**src/rtl/uart_rx_ctrl.sv**
```systemverilog
// uart_rx_ctrl: UART receive framing controller.
//
// Synchronises the asynchronous rx line, detects a start bit, samples
// DATA_BITS data bits (LSB first) and a stop bit on center_tick pulses from an
// external phase counter. It presents the byte on a valid/ready handshake and
// keeps sticky frame-error and overrun flags.
//
// Ports
//   clk          system clock, rising edge
//   rst_n        synchronous active-low reset
//   rx           asynchronous serial line, idle high
//   rx_en        receiver enable; low aborts any frame in progress
//   center_tick  one-cycle pulse at the bit centre from the phase counter
//   phase_arm    holds the phase counter at zero while high
//   rx_data      last received byte
//   rx_valid     rx_data holds an unaccepted byte
//   rx_ready     consumer accepts the byte when rx_valid & rx_ready
//   frame_err    sticky: stop bit sampled low
//   overrun      sticky: a byte arrived before the previous one was accepted
//   err_clr      one-cycle pulse that clears frame_err and overrun
//   busy         high whenever the receiver is not idle
module uart_rx_ctrl #(
  parameter int unsigned DATA_BITS   = 8,
  parameter int unsigned SYNC_STAGES = 2
) (
  input  logic                 clk,
  input  logic                 rst_n,
  input  logic                 rx,
  input  logic                 rx_en,
  input  logic                 center_tick,
  output logic                 phase_arm,
  output logic [DATA_BITS-1:0] rx_data,
  output logic                 rx_valid,
  input  logic                 rx_ready,
  output logic                 frame_err,
  output logic                 overrun,
  input  logic                 err_clr,
  output logic                 busy
);

  localparam int unsigned CntW = $clog2(DATA_BITS + 1);

  typedef enum logic [2:0] {
    StIdle,
    StStart,
    StData,
    StStop,
    StBrk
  } state_e;

  state_e                 state_q;
  logic [SYNC_STAGES-1:0] sync_q;
  logic [DATA_BITS-1:0]   shift_q;
  logic [CntW-1:0]        bit_cnt_q;

  logic rx_s;
  logic load;
  logic ferr_evt;
  logic accept;
  logic ovr_evt;

  assign rx_s = sync_q[SYNC_STAGES-1];

  always_comb begin
    load     = rx_en && (state_q == StStop) && center_tick && rx_s;
    ferr_evt = rx_en && (state_q == StStop) && center_tick && !rx_s;
    accept   = rx_valid && rx_ready;
    // A load in the same cycle as an accept replaces the byte cleanly.
    ovr_evt  = load && rx_valid && !rx_ready;
  end

  always_ff @(posedge clk) begin
    if (!rst_n) begin
      state_q   <= StIdle;
      phase_arm <= 1'b1;
      busy      <= 1'b0;
      sync_q    <= '1;
      shift_q   <= '0;
      bit_cnt_q <= '0;
      rx_data   <= '0;
      rx_valid  <= 1'b0;
      frame_err <= 1'b0;
      overrun   <= 1'b0;
    end else begin
      sync_q <= {sync_q[SYNC_STAGES-2:0], rx};

      // Output handshake; a new load takes priority over the accept clear.
      if (load) begin
        rx_data  <= shift_q;
        rx_valid <= 1'b1;
      end else if (accept) begin
        rx_valid <= 1'b0;
      end

      // Error events win over a simultaneous clear.
      if (ferr_evt) begin
        frame_err <= 1'b1;
      end else if (err_clr) begin
        frame_err <= 1'b0;
      end

      if (ovr_evt) begin
        overrun <= 1'b1;
      end else if (err_clr) begin
        overrun <= 1'b0;
      end

      if (!rx_en) begin
        // Drop the partial frame; delivered data and flags are left alone.
        state_q   <= StIdle;
        phase_arm <= 1'b1;
        busy      <= 1'b0;
        shift_q   <= '0;
        bit_cnt_q <= '0;
      end else begin
        unique case (state_q)
          StIdle: begin
            if (!rx_s) begin
              state_q   <= StStart;
              phase_arm <= 1'b0;
              busy      <= 1'b1;
            end
          end
          StStart: begin
            if (center_tick) begin
              if (rx_s) begin
                // Line went back high before the start-bit centre: glitch.
                state_q   <= StIdle;
                phase_arm <= 1'b1;
                busy      <= 1'b0;
              end else begin
                state_q   <= StData;
                bit_cnt_q <= '0;
              end
            end
          end
          StData: begin
            if (center_tick) begin
              shift_q   <= {rx_s, shift_q[DATA_BITS-1:1]};
              bit_cnt_q <= bit_cnt_q + CntW'(1);
              if (bit_cnt_q == CntW'(DATA_BITS - 1)) begin
                state_q <= StStop;
              end
            end
          end
          StStop: begin
            if (center_tick) begin
              state_q   <= rx_s ? StIdle : StBrk;
              phase_arm <= 1'b1;
              busy      <= !rx_s;
            end
          end
          StBrk: begin
            // Wait out a break/low line so it is not taken as a new start bit.
            if (rx_s) begin
              state_q <= StIdle;
              busy    <= 1'b0;
            end
          end
          default: begin
            state_q   <= StIdle;
            phase_arm <= 1'b1;
            busy      <= 1'b0;
          end
        endcase
      end
    end
  end

endmodule

```
**config.mk**
```make
export PLATFORM = ihp-sg13g2
export DESIGN_NAME = uart_rx_ctrl
export DESIGN_NICKNAME = d
export VERILOG_FILES = /design/src/rtl/uart_rx_ctrl.sv
export SDC_FILE = /design/constraint.sdc
export NUM_CORES = 1
export LEC_CHECK = 0
export BUFFER_PORTS_ARGS = -buffer_cell sg13g2_buf_2
export CAP_MARGIN = 20
export CORE_MARGIN = 24
export CORE_UTILIZATION = 40
export CTS_CLUSTER_DIAMETER = 60
export CTS_CLUSTER_SIZE = 8
export DETAILED_ROUTE_END_ITERATION = 8
export PLACE_DENSITY_LB_ADDON = 0.1
export SYNTH_ARGS = -nofsm -noshare
export SYNTH_HDL_FRONTEND = slang
export SYNTH_SLANG_ARGS = --single-unit
```
**constraint.sdc**
```tcl
create_clock -name clk -period 1 [get_ports clk]
set_input_delay 0.2 -clock clk [delete_from_list [all_inputs] [get_ports clk]]
set_output_delay 0.2 -clock clk [all_outputs]
set_load 0.01 [all_outputs]
```
Word level (Yosys, flattened, before mapping)

Index checks and enable logic that the tools add are counted.

Bits in registers: 30
Latch bits: 0
RAM bits: 0
Memory bits (read-only): 0
Bits of input ports: 7
Output and inout bits: 13
Word-level logic and storage cells: 75
Memories kept: 0

Add/subtract/negate cells: 1
Multiply operators: 0
Divide/modulo/power cells: 0
Magnitude comparators: 0
Equal/unequal tests: 13
Shifts and indexed selects: 0
Multiplexer cells: 28
Bitwise logic cells: 2
Reduce and logical (&&, ||, !) cells: 21

Operator list:

| cell                | count |
|---|---|
| $mux 3              | 7 |
| $ne 2x2->1 const B  | 8 |
| $pmux 3 s5          | 1 |
| $mux 1              | 13 |
| $mux 4              | 3 |
| $pmux 4 s2          | 1 |
| $reduce_and 4->1    | 2 |
| $reduce_bool 2->1   | 4 |
| $logic_and 1x1->1   | 7 |
| $eq 3x2->1 const B  | 2 |
| $reduce_and 6->1    | 1 |
| $pmux 1 s5          | 1 |
| $reduce_and 5->1    | 1 |
| $add 4x1->4 const B | 1 |
| $eq 4x3->1 const B  | 1 |
| $pmux 1 s4          | 1 |
| $reduce_and 2->1    | 2 |
| $eq 3x1->1 const B  | 1 |
| $eq 3x3->1 const B  | 1 |
| $logic_not 3->1     | 1 |
| $logic_not 1->1     | 2 |
| $mux 2              | 1 |
| $not 1->1           | 2 |
| $reduce_or 2->1     | 1 |

Logic depth before layout (Yosys ltp)

Gate-level depths: netlist (run 1).

Word-level depth: 7
Gate-level depth with buffers: 7
Gate-level depth less buffers: 4

Worst setup path after synthesis (run 1)

No wires, ideal clock.

Path type: reg-to-reg
Start: register state_q[1]
End: register overrun
Setup time: 117 ps
Data arrival time: 779 ps
Data required time: 883 ps
Setup slack: 104 ps
Cell stages (with the launch flop): 6
Buffers on the path: 1
Clock period less this slack: 896 ps
Cells stage by stage: dfrbpq_1 and2_2 nand4_1 buf_4 o21ai_1 and2_1

Longest elaborated chain between the ends: 7
Elaborated cells on any way between the ends: 8
Those cells by class: eq/ne (1); mux (1); reduce/logical (6)

RTL lines:

| element                                     | line | RTL |
|---|---|---|
| start, declared                             | 51   | `state_e state_q;` |
| start signal, assigned                      | 74   | `state_q <= StIdle;` |
| start signal, assigned                      | 110  | `state_q <= StIdle;` |
| start signal, assigned                      | 119  | `state_q <= StStart;` |
| $eq 3x2->1 (*)                              | 65   | `load = rx_en && (state_q == StStop) && center_tick && rx_s;` |
| $logic_and 1x1->1 (*) (3 in series)         | 65   |  |
| $logic_and 1x1->1 (*) (2 in series)         | 69   | `ovr_evt = load && rx_valid && !rx_ready;` |
| $mux 1 or $reduce_bool 2->1 (tied branches) | --   |  |
| end signal, assigned                        | 83   | `overrun <= 1'b0;` |
| end signal, assigned                        | 103  | `overrun <= 1'b1;` |
| end signal, assigned                        | 105  | `overrun <= 1'b0;` |
| end, declared                               | 36   | `output logic overrun,` |

Every way passes the cells marked *; elsewhere a longest branch is shown, timed or not.
A chain may end at the register's enable or synchronous reset.

Worst setup path after layout (run 1)

Start: register state_q[1]
End: register rx_data[6]

Longest elaborated chain between the ends: 4

RTL lines:

| element                         | line | RTL |
|---|---|---|
| $eq 3x2->1                      | 65   |  |
| $logic_and 1x1->1 (3 in series) | 65   |  |
| end signal, assigned            | 89   | `rx_data <= shift_q;` |
| end, declared                   | 32   | `output logic [DATA_BITS-1:0] rx_data,` |

Every way passes these cells.

==> metrics.md, run 1 <==
| Metric | Value |
|---|---|
| Status | `complete, no violations` |
| Starting density of the core | `42.8%` |
| Mean Syn Cell Area | `17.1 sq um` |
| Worst path arrival time | `0.99 ns` |
| Fin nets | `between 200 and 250` |
| YS warnings | `1` |
| Register share of total power | `70.4%` |
| Critical-path top delay cell | `dfrbpq_2` |
| Hold Vio Cnt, Final | `0` |
| Die Y | `around 130 um` |
| Max-fanout violation count | `0` |
| Worst Setup End Kind | `register` |
| Share of cells above drive strength 1 | `17.9%` |
| NetSw | `~0.33 mW` |
| Synthesized flop and latch total | `30` |
| Tot GR Track Use | `3.78%` |
| Clock skew | `0.00708 ns` |
| Clock Tree Buf Depth | `2` |
| Clock Tree Root | `buf_4` |
| Post-route DRC | `0` |
| Max Cap Violations | `0` |
| Tapcell count | `0` |
| CTS tree | `done` |
| Sw Share | `between 10 and 15%` |
| Ys flop type | `dfrbpq_1` |
| Ports | `20` |
| Post-route insts no fill | `224` |
| DR vias/cell | `between 5 and 6` |
| First-pass GRT wire length | `6.70 mm` |
| Buffers plus inverters on the worst setup path | `2` |
| Synth cell types | `26` |
| Pins Over Slew Limit | `0` |
| Initial antenna violation count | `0` |
| Post-synthesis sequential area ratio | `a little under three fifths` |
| # rows | `20` |
| Max IR drop VDD | `approximately 3800 uV` |
| Ant. Diodes | `0` |
| Die area | `16600 sq um` |
| Data required, critical path | `1.10 ns` |
| Post-DP HPWL | `around 3.2 mm` |
| Sink Count | `30` |
| Mapped cell area | `2610 sq um` |
| Worst path cell trace | `and2_2, nand4_1, buf_4, buf_2, nand3_1, o21ai_1` |
| Total negative slack | `0 ns` |
| Layout area overhead | `21.2%` |
| Placer congestion estimate | `a little under 0.5` |
| Hold_ws | `0.138 ns` |
| Crit share post-route | `89.5%` |
| Endpoints failing setup | `0` |
| Pwr Density | `728 nW/um^2` |
| Crit-path max FO | `7` |
| Worst Tran Pin Value | `0.156 ns` |
| Max stage delay on crit path | `0.21 ns` |
| Critical R2R Capture | `rx_data[6]$_SDFFE_PN0P_` |
| Int Pwr | `about 2 mW` |
| Slew headroom | `93.8%` |
| Vias in the first global route | `about 1.2k` |
| Worst Reg-to-Reg Cells | `6` |
| CTS Buf Count | `9` |
| Post-route ant nets | `0` |
| Hold Crit Start | `rx` |
| Hold WC Path Type | `in -> reg` |
| FMAX | `1120 MHz` |
| Worst Hold Path EP | `sync_q[0]$_SDFF_PN1_` |
| Starting DRT DRC Count | `30` |
| Post-Place Cell Area | `2980 sq um` |
| Die width | `129 um` |
| Mapped Cells | `around 150` |
| Routed wire length per instance | `around 18 um` |
| Combinational share of power | `2.7%` |
| 1st-pass router iterations | `4` |
| Clk slew on worst S/H paths | `0.04 ns` |
| Metal4 WL | `approximately 23 um` |
| RSZ-0062 raised after global routing | `false` |
| Vias | `1179` |
| Worst-skew pair later-pin latency | `0.22 ns` |
| Crit Path Class | `reg -> reg` |
| R2R Path Start | `state_q[1]$_SDFFE_PN0P_` |
| IO buf count | `19` |
| Hold buffer count at cts | `0` |
| Leakage | `193 nW` |
| Htree depth | `3` |
| GR Overflow Total | `0` |
| Largest net degree at the start of global routing | `9` |
| Startpoint Class | `register` |
| Wirelength, routed | `4.13 mm` |
| Clk pwr share | `26.9%` |
| DP Cell Count | `209` |
| Period minus WS final | `0.895 ns` |
| Wl on Metal2 | `2.14 mm` |
| Metal3 WL | `1.97 mm` |
| Post-route cell area | `3160 sq um` |
| Core area | `6100 sq um` |
| Hold path cells | `2` |
| R2R setup slack | `0.10 ns` |
| CP top delay family | `simple AND/OR/NAND/NOR gates` |
area by class of cell:
| type | instances | area [sq um] |
|---|---|---|
| fillers | 364 | 2930 |
| flip-flops and latches | 30 | 1470 |
| multi-input cells | 107 | 956 |
| repair buffers | 39 | 337 |
| tie cells | 30 | 218 |
| clock buffers | 9 | 131 |
| inverters | 7 | 38.1 |
| clock inverters | 2 | 10.9 |
worst register-to-register path, stage by stage (launching register included):
cell,delay [ns]
dfrbpq_2,0.21
and2_2,0.13
nand4_1,0.11
buf_4,0.12
buf_2,0.10
nand3_1,0.05
o21ai_1,0.05
worst max path at each step:
stage,startpoint,to,slack [ns],cells past startpoint
after detailed placement,center_tick,rx_data[1]$_SDFFE_PN0P_,0.03,7
after CTS,state_q[1]$_SDFFE_PN0P_,rx_data[1]$_SDFFE_PN0P_,0.03,6
after global placement,center_tick,rx_data[0]$_SDFFE_PN0P_,0.06,7
after global routing,state_q[2]$_SDFFE_PN0P_,bit_cnt_q[2]$_SDFFE_PN0P_,0.02,4
final,state_q[1]$_SDFFE_PN0P_,rx_data[6]$_SDFFE_PN0P_,0.10,6
after floorplan,state_q[1]$_SDFFE_PN0P_,overrun$_SDFFE_PN0P_,0.10,5
stage by stage:
stage / utilization, % / power (mW) / setup WS (ns)
after detailed placement: 48.9 / 1.70 / 0.0333
after global placement: 48.9 / 1.70 / 0.0566
after floorplan: - / 1.68 / 0.104
after CTS: 51.2 / 2.32 / 0.0282
final: 51.9 / 2.30 / 0.105
after global routing: 51.9 / 2.37 / 0.0206
cell usage after synthesis (3+ instances only):
cell | n | area, sq um
inv_1 | 7 | 38.1
buf_1 | 3 | 21.8
and2_1 | 4 | 36.3
o21ai_1 | 13 | 118
nor3_1 | 5 | 45.4
nand2_1 | 30 | 218
nand3_1 | 12 | 109
a221oi_1 | 4 | 58.1
nand2b_1 | 9 | 81.6
a21oi_1 | 15 | 136
dfrbpq_1 | 30 | 1470
flip-flops by register name, summed over array words and instances (netlist names):
name	flops
busy	1
frame_err	1
shift_q	8
state_q	3
phase_arm	1
overrun	1
sync_q	2
rx_data	8
bit_cnt_q	4
rx_valid	1
cells by family after synthesis:
family | share of synthesized area, %
AOI/OAI and AO/OA | 12.8
buffers and inverters | 6.75
DFF | 56.3
other | 0.278
and+or+nand+nor | 23.9
per-layer routing:
layer / up-vias / share of wire (%) / global-route usage [%]
Metal1: 657 / - / -
Metal2: 514 / 52 / 9.01
Metal3: 8 / 48 / 6.41
Metal4: 0 / 0.56 / 0
Metal5: - / 0 / 0
power by group through the flow:
stage	Sequential, mW	Combinational, mW	Clock [mW]
2_1_floorplan	1.64	0.0390	0
3_3_place_gp	1.64	0.0605	0
3_5_place_dp	1.64	0.0609	0
4_1_cts	1.62	0.0611	0.640
5_1_grt	1.62	0.0720	0.684
6_report	1.62	0.0627	0.620
layout by cell type, fill, tap and decap left out:
cell      synthesis  routed
nor3_1            5       5
tiehi             1      30
nor2b_2           1       1
nand2_1          30      30
nor2b_1           1       1
nand4_1           2       2
nand2_2           1       1
nand2b_1          9       9
a221oi_1          4       4
and2_1            4       4
dfrbpq_1         30      29
buf_2             1      22
or2_1             1       1
dfrbpq_2          0       1
nor2_2            2       2
nor2_1            2       2
and2_2            2       2
nor4_1            1       1
inv_1             7       9
o21ai_1          13      13
nand3_1          12      12
a22oi_1           2       2
buf_4             1      11
buf_1             3      15
a21oi_1          15      15
timing repair:
item	in CTS	in global routing
setup buffers	0	4
gates resized for setup	0	3
endpoints found under the setup margin	0	15
endpoints found under the hold margin	0	0
Note: power is estimated with default switching activity, not from simulation.
==> run 2: changes to the inputs <==
ABC_AREA = 1   (was not set)
==> metrics.md, run 2 <==
| Metric | Value |
|---|---|
| Top cells by count, synth | `dfrbpq_1 (30), a21oi_1 (25), inv_1 (19), nand2_1 (19), o21ai_1 (19)` |
| First-pass GRT wire length | `6.74 mm (+0.64%)` |
| Post-route ant nets | `0 (unchanged)` |
| Vias | `1155 (-2.0%)` |
| Ant. Diodes | `0 (unchanged)` |
| Max-fanout violation count | `0 (unchanged)` |
| 1st-pass router iterations | `4 (unchanged)` |
| Hold Vio Cnt, Final | `0 (unchanged)` |
| Crit Path Class | `reg -> reg` |
| Htree depth | `3 (unchanged)` |
| Largest cells by area after synthesis | `dfrbpq_1 (57%), a21oi_1 (8.8%), o21ai_1 (6.7%)` |
| Leading area contributor after synthesis | `dfrbpq_1` |
| R2R Path Start | `state_q[1]$_SDFFE_PN0P_` |
| Most numerous cell in the Yosys netlist | `dfrbpq_1` |
| Sw Share | `16.4% (+2.1 points)` |
| Ports | `20 (unchanged)` |
| Status | `complete, no violations` |
| Tot GR Track Use | `3.82% (+0.037 points)` |
| Ys flop type | `dfrbpq_1` |
| FMAX | `1090 MHz (-2.4%)` |
| Mean Syn Cell Area | `16.4 sq um (-3.6%)` |
| Hold path cells | `2 (unchanged)` |
| Wirelength, routed | `4.15 mm (+0.41%)` |
| Core area | `6020 sq um (-1.2%)` |
| Worst Reg-to-Reg Cells | `8 (+2)` |
| Worst Hold Path EP | `sync_q[0]$_SDFF_PN1_` |
| Setup WS pre-CTS | `0.00424 ns (-0.0291 ns)` |
| Total negative slack | `0 ns (unchanged)` |
| Crit share post-route | `91.7% (+2.2 points)` |
| Commonest non-fill, non-tap cell in the layout | `tiehi` |
| Largest net degree at the start of global routing | `9 (unchanged)` |
| Crit-path max FO | `8 (+1)` |
| Fin worst setup slack | `0.0828 ns (-0.0217 ns)` |
| Clock Tree Root | `buf_4` |
| Period minus WS final | `0.917 ns (+0.0217 ns)` |
| Starting density of the core | `42.6% (-0.24 points)` |
| Pwr Density | `756 nW/um^2 (+3.9%)` |
| Post-layout util | `53.7% (+1.8 points)` |
| Slew headroom | `93.7% (about the same)` |
| Clk slew on worst S/H paths | `0.04 ns (about the same)` |
| Initial antenna violation count | `0 (unchanged)` |
| Max Cap Violations | `0 (unchanged)` |
| R2R setup slack | `0.08 ns (-0.02 ns)` |
| Largest registers | `rx_data x8, shift_q x8, bit_cnt_q x4` |
| YS warnings | `1 (unchanged)` |
| Die width | `128 um (-0.55%)` |
| # rows | `20 (unchanged)` |
| Combinational share of power | `7.3% (+4.6 points)` |
| Placer congestion estimate | `0.474 (-2.3%)` |
| Most frequent cells in the layout | `tiehi (30), dfrbpq_1 (28), a21oi_1 (25)` |
| Startpoint Class | `register` |
| Die Y | `128 um (-0.55%)` |
| CTS Buf Count | `9 (unchanged)` |
| Vias in the first global route | `1187 (-2.0%)` |
| GR Overflow Total | `0 (unchanged)` |
| Worst Tran Pin Value | `0.158 ns (+0.00195 ns)` |
| Post-synthesis sequential area ratio | `57.3% (+0.99 points)` |
| Metal3 WL | `1.82 mm (-7.7%)` |
| Post-route insts no fill | `230 (+2.7%)` |
| Metal4 WL | `63 um (+170%)` |
| Fin nets | `237 (+2.6%)` |
| Int Pwr | `2.05 mW (+3.7%)` |
| Mapped Cells | `156 (+2.0%)` |
| CTS tree | `done` |
| Share of cells above drive strength 1 | `23.5% (+5.6 points)` |
| RSZ-0062 raised after global routing | `true` |
| Post-DP HPWL | `3.24 mm (+1.4%)` |
| Max IR drop VDD | `5230 uV (+36%)` |
| Hold Crit Start | `rx` |
| Starting DRT DRC Count | `67 (+120%)` |
| Synth cell types | `22 (-15%)` |
| Synthesized flop and latch total | `30 (unchanged)` |
| Leakage | `186 nW (-3.9%)` |
| Layout area overhead | `26.2%` |
| IO buf count | `19 (unchanged)` |
| Wl on Metal2 | `2.27 mm (+6.0%)` |
| DP Cell Count | `215 (+2.9%)` |
| Routed wire length per instance | `18.0 um (-2.2%)` |
| Data required, critical path | `1.10 ns (about the same)` |
| Mapped cell area | `2560 sq um (-1.7%)` |
| Clk pwr share | `24.9% (-2.0 points)` |
| Endpoints failing setup | `0 (unchanged)` |
| Sink Count | `30 (unchanged)` |
| Post-route DRC | `0 (unchanged)` |
| Hold WC Path Type | `in -> reg` |
| Worst path arrival time | `1.01 ns (+0.02 ns)` |
| NetSw | `0.400 mW (+22%)` |
| Clock skew | `0.00246 ns (-0.00462 ns)` |
| Hold_ws | `0.155 ns (+0.0161 ns)` |
| Worst-skew pair later-pin latency | `0.22 ns (about the same)` |
| Pins Over Slew Limit | `0 (unchanged)` |
| Critical R2R Capture | `rx_data[6]$_SDFFE_PN0P_` |
| Yosys top cell area share | `57.3% (+0.99 points)` |
| Die area | `16400 sq um (-1.1%)` |
| Tapcell count | `0 (unchanged)` |
| Worst Setup End Kind | `register` |
| Clock Tree Buf Depth | `2 (unchanged)` |
| Fillers | `360 (-1.1%)` |
| DR vias/cell | `5.02 (-4.6%)` |
| Register share of total power | `67.8% (-2.6 points)` |
## run 2: cell count changes in the layout (fill, tap and decap cells not counted), sizes merged, moves of 2 or more
cell    change
nor3        -4
nor2        +7
a21oi      +12
and2        -6
nand4       -2
nand2b      -4
a221oi      -4
o21ai       +6
nand2       -9
a22oi       -2
inv        +15
## run 2: critical path, stage by stage, from the launching register on
cell,delay (ns)
dfrbpq_1,0.22
nand2_2,0.08
nor2b_2,0.06
nand3_1,0.08
buf_4,0.10
inv_4,0.04
buf_8,0.08
o21ai_1,0.07
a21oi_2,0.06
## run 2: cells by family after synthesis
logic type / share of synthesized area [%]
other cells: 0.283
simple gates: 17.3
flops: 57.3
compound gates: 16.7
xor+xnor: 0.566
buf+inv: 7.86
## run 2: area by class of cell
cell class | count | area [sq um] | share of cell area, %
repair buffers | 38 | 370 | 11.4
inverters | 22 | 136 | 4.21
multi-input cells | 99 | 896 | 27.7
clock buffers | 9 | 131 | 4.04
tie cells | 30 | 218 | 6.73
clock inverters | 2 | 10.9 | 0.337
flip-flops and latches | 30 | 1470 | 45.5
## run 2: per-stage QoR
| stage | total power, mW | cell area [sq um] |
|---|---|---|
| floorplan | 1.79 | 2770 |
| global placement | 1.83 | 3040 |
| detailed placement | 1.84 | 3040 |
| CTS | 2.46 | 3180 |
| global route | 2.55 | 3240 |
| finish | 2.45 | 3240 |
## run 2: power groups by stage
stage	clock [mW]	combinational, mW	sequential [mW]
floorplan	0	0.115	1.67
finish	0.610	0.178	1.66
detailed placement	0	0.163	1.67
global route	0.688	0.205	1.66
CTS	0.638	0.164	1.66
global placement	0	0.160	1.67
## run 2: how the worst max path moves through the flow
stage | slack (ns) | end | from | cells past startpoint
2_1_floorplan | 0.10 | rx_data[5]$_SDFFE_PN0P_ | state_q[0]$_SDFFE_PN0P_ | 7
3_3_place_gp | 0.02 | busy$_SDFFE_PN0P_ | state_q[1]$_SDFFE_PN0P_ | 7
3_5_place_dp | 0.004 | rx_data[6]$_SDFFE_PN0P_ | center_tick | 8
4_1_cts | 0.0002 | state_q[0]$_SDFFE_PN0P_ | state_q[1]$_SDFFE_PN0P_ | 6
5_1_grt | -0.02 | state_q[2]$_SDFFE_PN0P_ | state_q[2]$_SDFFE_PN0P_ | 7
6_report | 0.08 | rx_data[6]$_SDFFE_PN0P_ | state_q[1]$_SDFFE_PN0P_ | 8
## run 2: routing by layer
metal	up-vias	part of all wire (%)	track usage, %
Metal5	-	0	0
Metal4	0	1.5	0
Metal3	8	44	5.95
Metal2	494	55	9.79
Metal1	653	-	-
## run 2: what timing repair did
item	in CTS	in global routing
gates resized for setup	0	7
setup buffers	0	4
hold buffers	0	0
setup endpoints to repair	0	13
==> run 3: changes to the inputs <==
clock period = 1.1 ns   (was 1 ns; I/O delays follow)
==> metrics.md, run 3 (synthesis results as in run 2) <==
| Metric | Value |
|---|---|
| Status | `complete, no violations` |
| First-pass GRT wire length | `6.65 mm (-1.4%)` |
| CP dominant cell by count | `nor2_2` |
| Max IR drop VDD | `6100 uV (+17%)` |
| Clock Tree Buf Depth | `2 (unchanged)` |
| R2R setup slack | `0.10 ns (+0.02 ns)` |
| Layout area overhead | `22.2%` |
| Starting DRT DRC Count | `37 (-45%)` |
| Post-Place Cell Area | `2970 sq um (-2.3%)` |
| Data required, critical path | `1.19 ns (+0.09 ns)` |
| Starting density of the core | `42.6% (unchanged)` |
| Vias in the first global route | `1157 (-2.5%)` |
| Wirelength, routed | `4.15 mm (about the same)` |
| Pins Over Slew Limit | `0 (unchanged)` |
| Buffers plus inverters on the worst setup path | `2 (-1)` |
| Max Cap Violations | `0 (unchanged)` |
| Worst path arrival time | `1.09 ns (+0.08 ns)` |
| Crit-path max FO | `7 (-1)` |
| Worst path cell trace | `nor2_2, inv_2, nor2_2, buf_1, o21ai_1, a21oi_1` |
| Pwr Density | `705 nW/um^2 (-6.7%)` |
| Post-DP HPWL | `3.22 mm (-0.73%)` |
| RSZ-0062 raised after global routing | `false` |
| Hold WC Path Type | `in -> reg` |
| Total negative slack | `0 ns (unchanged)` |
| Sink Count | `30 (unchanged)` |
| Share of cells above drive strength 1 | `20.8% (-2.7 points)` |
| Worst Tran Pin Value | `0.171 ns (+0.0131 ns)` |
| Crit Path Class | `reg -> reg` |
| Setup WS pre-CTS | `0.0574 ns (+0.0532 ns)` |
| Ports | `20 (unchanged)` |
| Post-route ant nets | `0 (unchanged)` |
| Fin nets | `228 (-3.8%)` |
| Worst-skew pair later-pin latency | `0.22 ns (about the same)` |
| Clock skew | `0.00259 ns (+0.000131 ns)` |
| Tapcell count | `0 (unchanged)` |
| Multi-input logic area | `893 sq um (-0.40%)` |
| Slew headroom | `93.2% (-0.52 points)` |
| Leakage | `190 nW (+2.2%)` |
| Endpoints failing setup | `0 (unchanged)` |
| DR vias/cell | `5.04 (+0.29%)` |
| Post-route cell area | `3130 sq um (-3.1%)` |
| CTS tree | `done` |
| Hold Vio Cnt, Final | `0 (unchanged)` |
| Die width | `128 um (unchanged)` |
| CTS Buf Count | `9 (unchanged)` |
| Period minus WS final | `0.996 ns (+0.0793 ns)` |
| Core area | `6020 sq um (unchanged)` |
| Most frequent cells in the layout | `dfrbpq_1 (30), tiehi (30), a21oi_1 (25)` |
| Htree depth | `3 (unchanged)` |
| Hold_ws | `0.174 ns (+0.0196 ns)` |
| # rows | `20 (unchanged)` |
| Post-route DRC | `0 (unchanged)` |
| Largest registers | `rx_data x8, shift_q x8, bit_cnt_q x4` |
| Die area | `16400 sq um (unchanged)` |
| Tot GR Track Use | `3.84% (+0.019 points)` |
| Vias | `1113 (-3.6%)` |
| Worst Setup End Kind | `register` |
| Max-fanout violation count | `0 (unchanged)` |
| Max stage delay on crit path | `0.22 ns (about the same)` |
| FMAX | `1000 MHz (-8.0%)` |
| Initial antenna violation count | `0 (unchanged)` |
| Fillers | `368 (+2.2%)` |
| IO buf count | `19 (unchanged)` |
| CP top delay family | `simple AND/OR/NAND/NOR gates` |
| Die Y | `128 um (unchanged)` |
| Placer congestion estimate | `0.475 (+0.15%)` |
| 1st-pass router iterations | `4 (unchanged)` |
| Crit share post-route | `90.6% (-1.1 points)` |
| Ant. Diodes | `0 (unchanged)` |
| Routed wire length per instance | `18.8 um (+4.1%)` |
| Largest net degree at the start of global routing | `9 (unchanged)` |
| Critical-path top delay cell | `dfrbpq_1` |
| Fin worst setup slack | `0.104 ns (+0.0207 ns)` |
| Startpoint Class | `register` |
| GR Overflow Total | `0 (unchanged)` |
| Register area | `1470 sq um (-0.25%)` |
| Hold buffer count at cts | `0 (unchanged)` |
| Clk slew on worst S/H paths | `0.04 ns (about the same)` |
| Clock Tree Root | `buf_4` |
run 3: cell types whose count changed in the layout (fill, tap and decap cells not counted), sizes merged:
| cell | change |
|---|---|
| buf | -9 |
run 3: power breakdown:
group	internal, mW	total [mW]	switching (mW)
sequential	1.50	1.51	0.0113
combinational	0.0506	0.147	0.0964
clock	0.304	0.557	0.253
run 3: timing repair:
action | in CTS | in global routing
endpoints found under the hold margin | 0 | 0
endpoints found under the setup margin | 0 | 5
resized for setup | 0 | 2
setup buffers | 0 | 2
run 3: path summary, 6_finish.rpt:
path,cells after the start,start,endpoint
min reg2reg,1,sync_q[0]$_SDFF_PN1_,sync_q[1]$_SDFF_PN1_
max,6,state_q[2]$_SDFFE_PN0P_,shift_q[1]$_SDFFE_PN0P_
min,2,rx,sync_q[0]$_SDFF_PN1_
max reg2reg,6,state_q[2]$_SDFFE_PN0P_,shift_q[1]$_SDFFE_PN0P_
run 3: metal layers:
metal	GRT usage (%)	up-vias	routed length, um
Metal4	0	0	26
Metal2	9.79	468	2320
Metal5	0	-	0
Metal3	6.01	9	1810
Metal1	-	636	-
run 3: metrics by stage:
stage / power [mW] / util [%] / std cells
global placement: 1.66 / 49.3 / 208
finish: 2.21 / 52.0 / 221
detailed placement: 1.66 / 49.3 / 208
floorplan: 1.63 / - / 185
CTS: 2.22 / 51.7 / 219
global route: 2.30 / 52.0 / 221
run 3: final cells by class:
type | count | area share, %
clock buffer | 9 | 4.17
clock inverter | 2 | 0.347
inverter | 22 | 4.23
multi-input combinational | 99 | 28.5
sequential | 30 | 46.9
tie | 30 | 6.95
timing repair buffer | 29 | 8.92
run 3: worst reg2reg max path, stage delays in order, from the launching register on:
cell and delay (ns):
dfrbpq_1 0.22, nor2_2 0.11, inv_2 0.06, nor2_2 0.14
buf_1 0.17, o21ai_1 0.08, a21oi_1 0.08
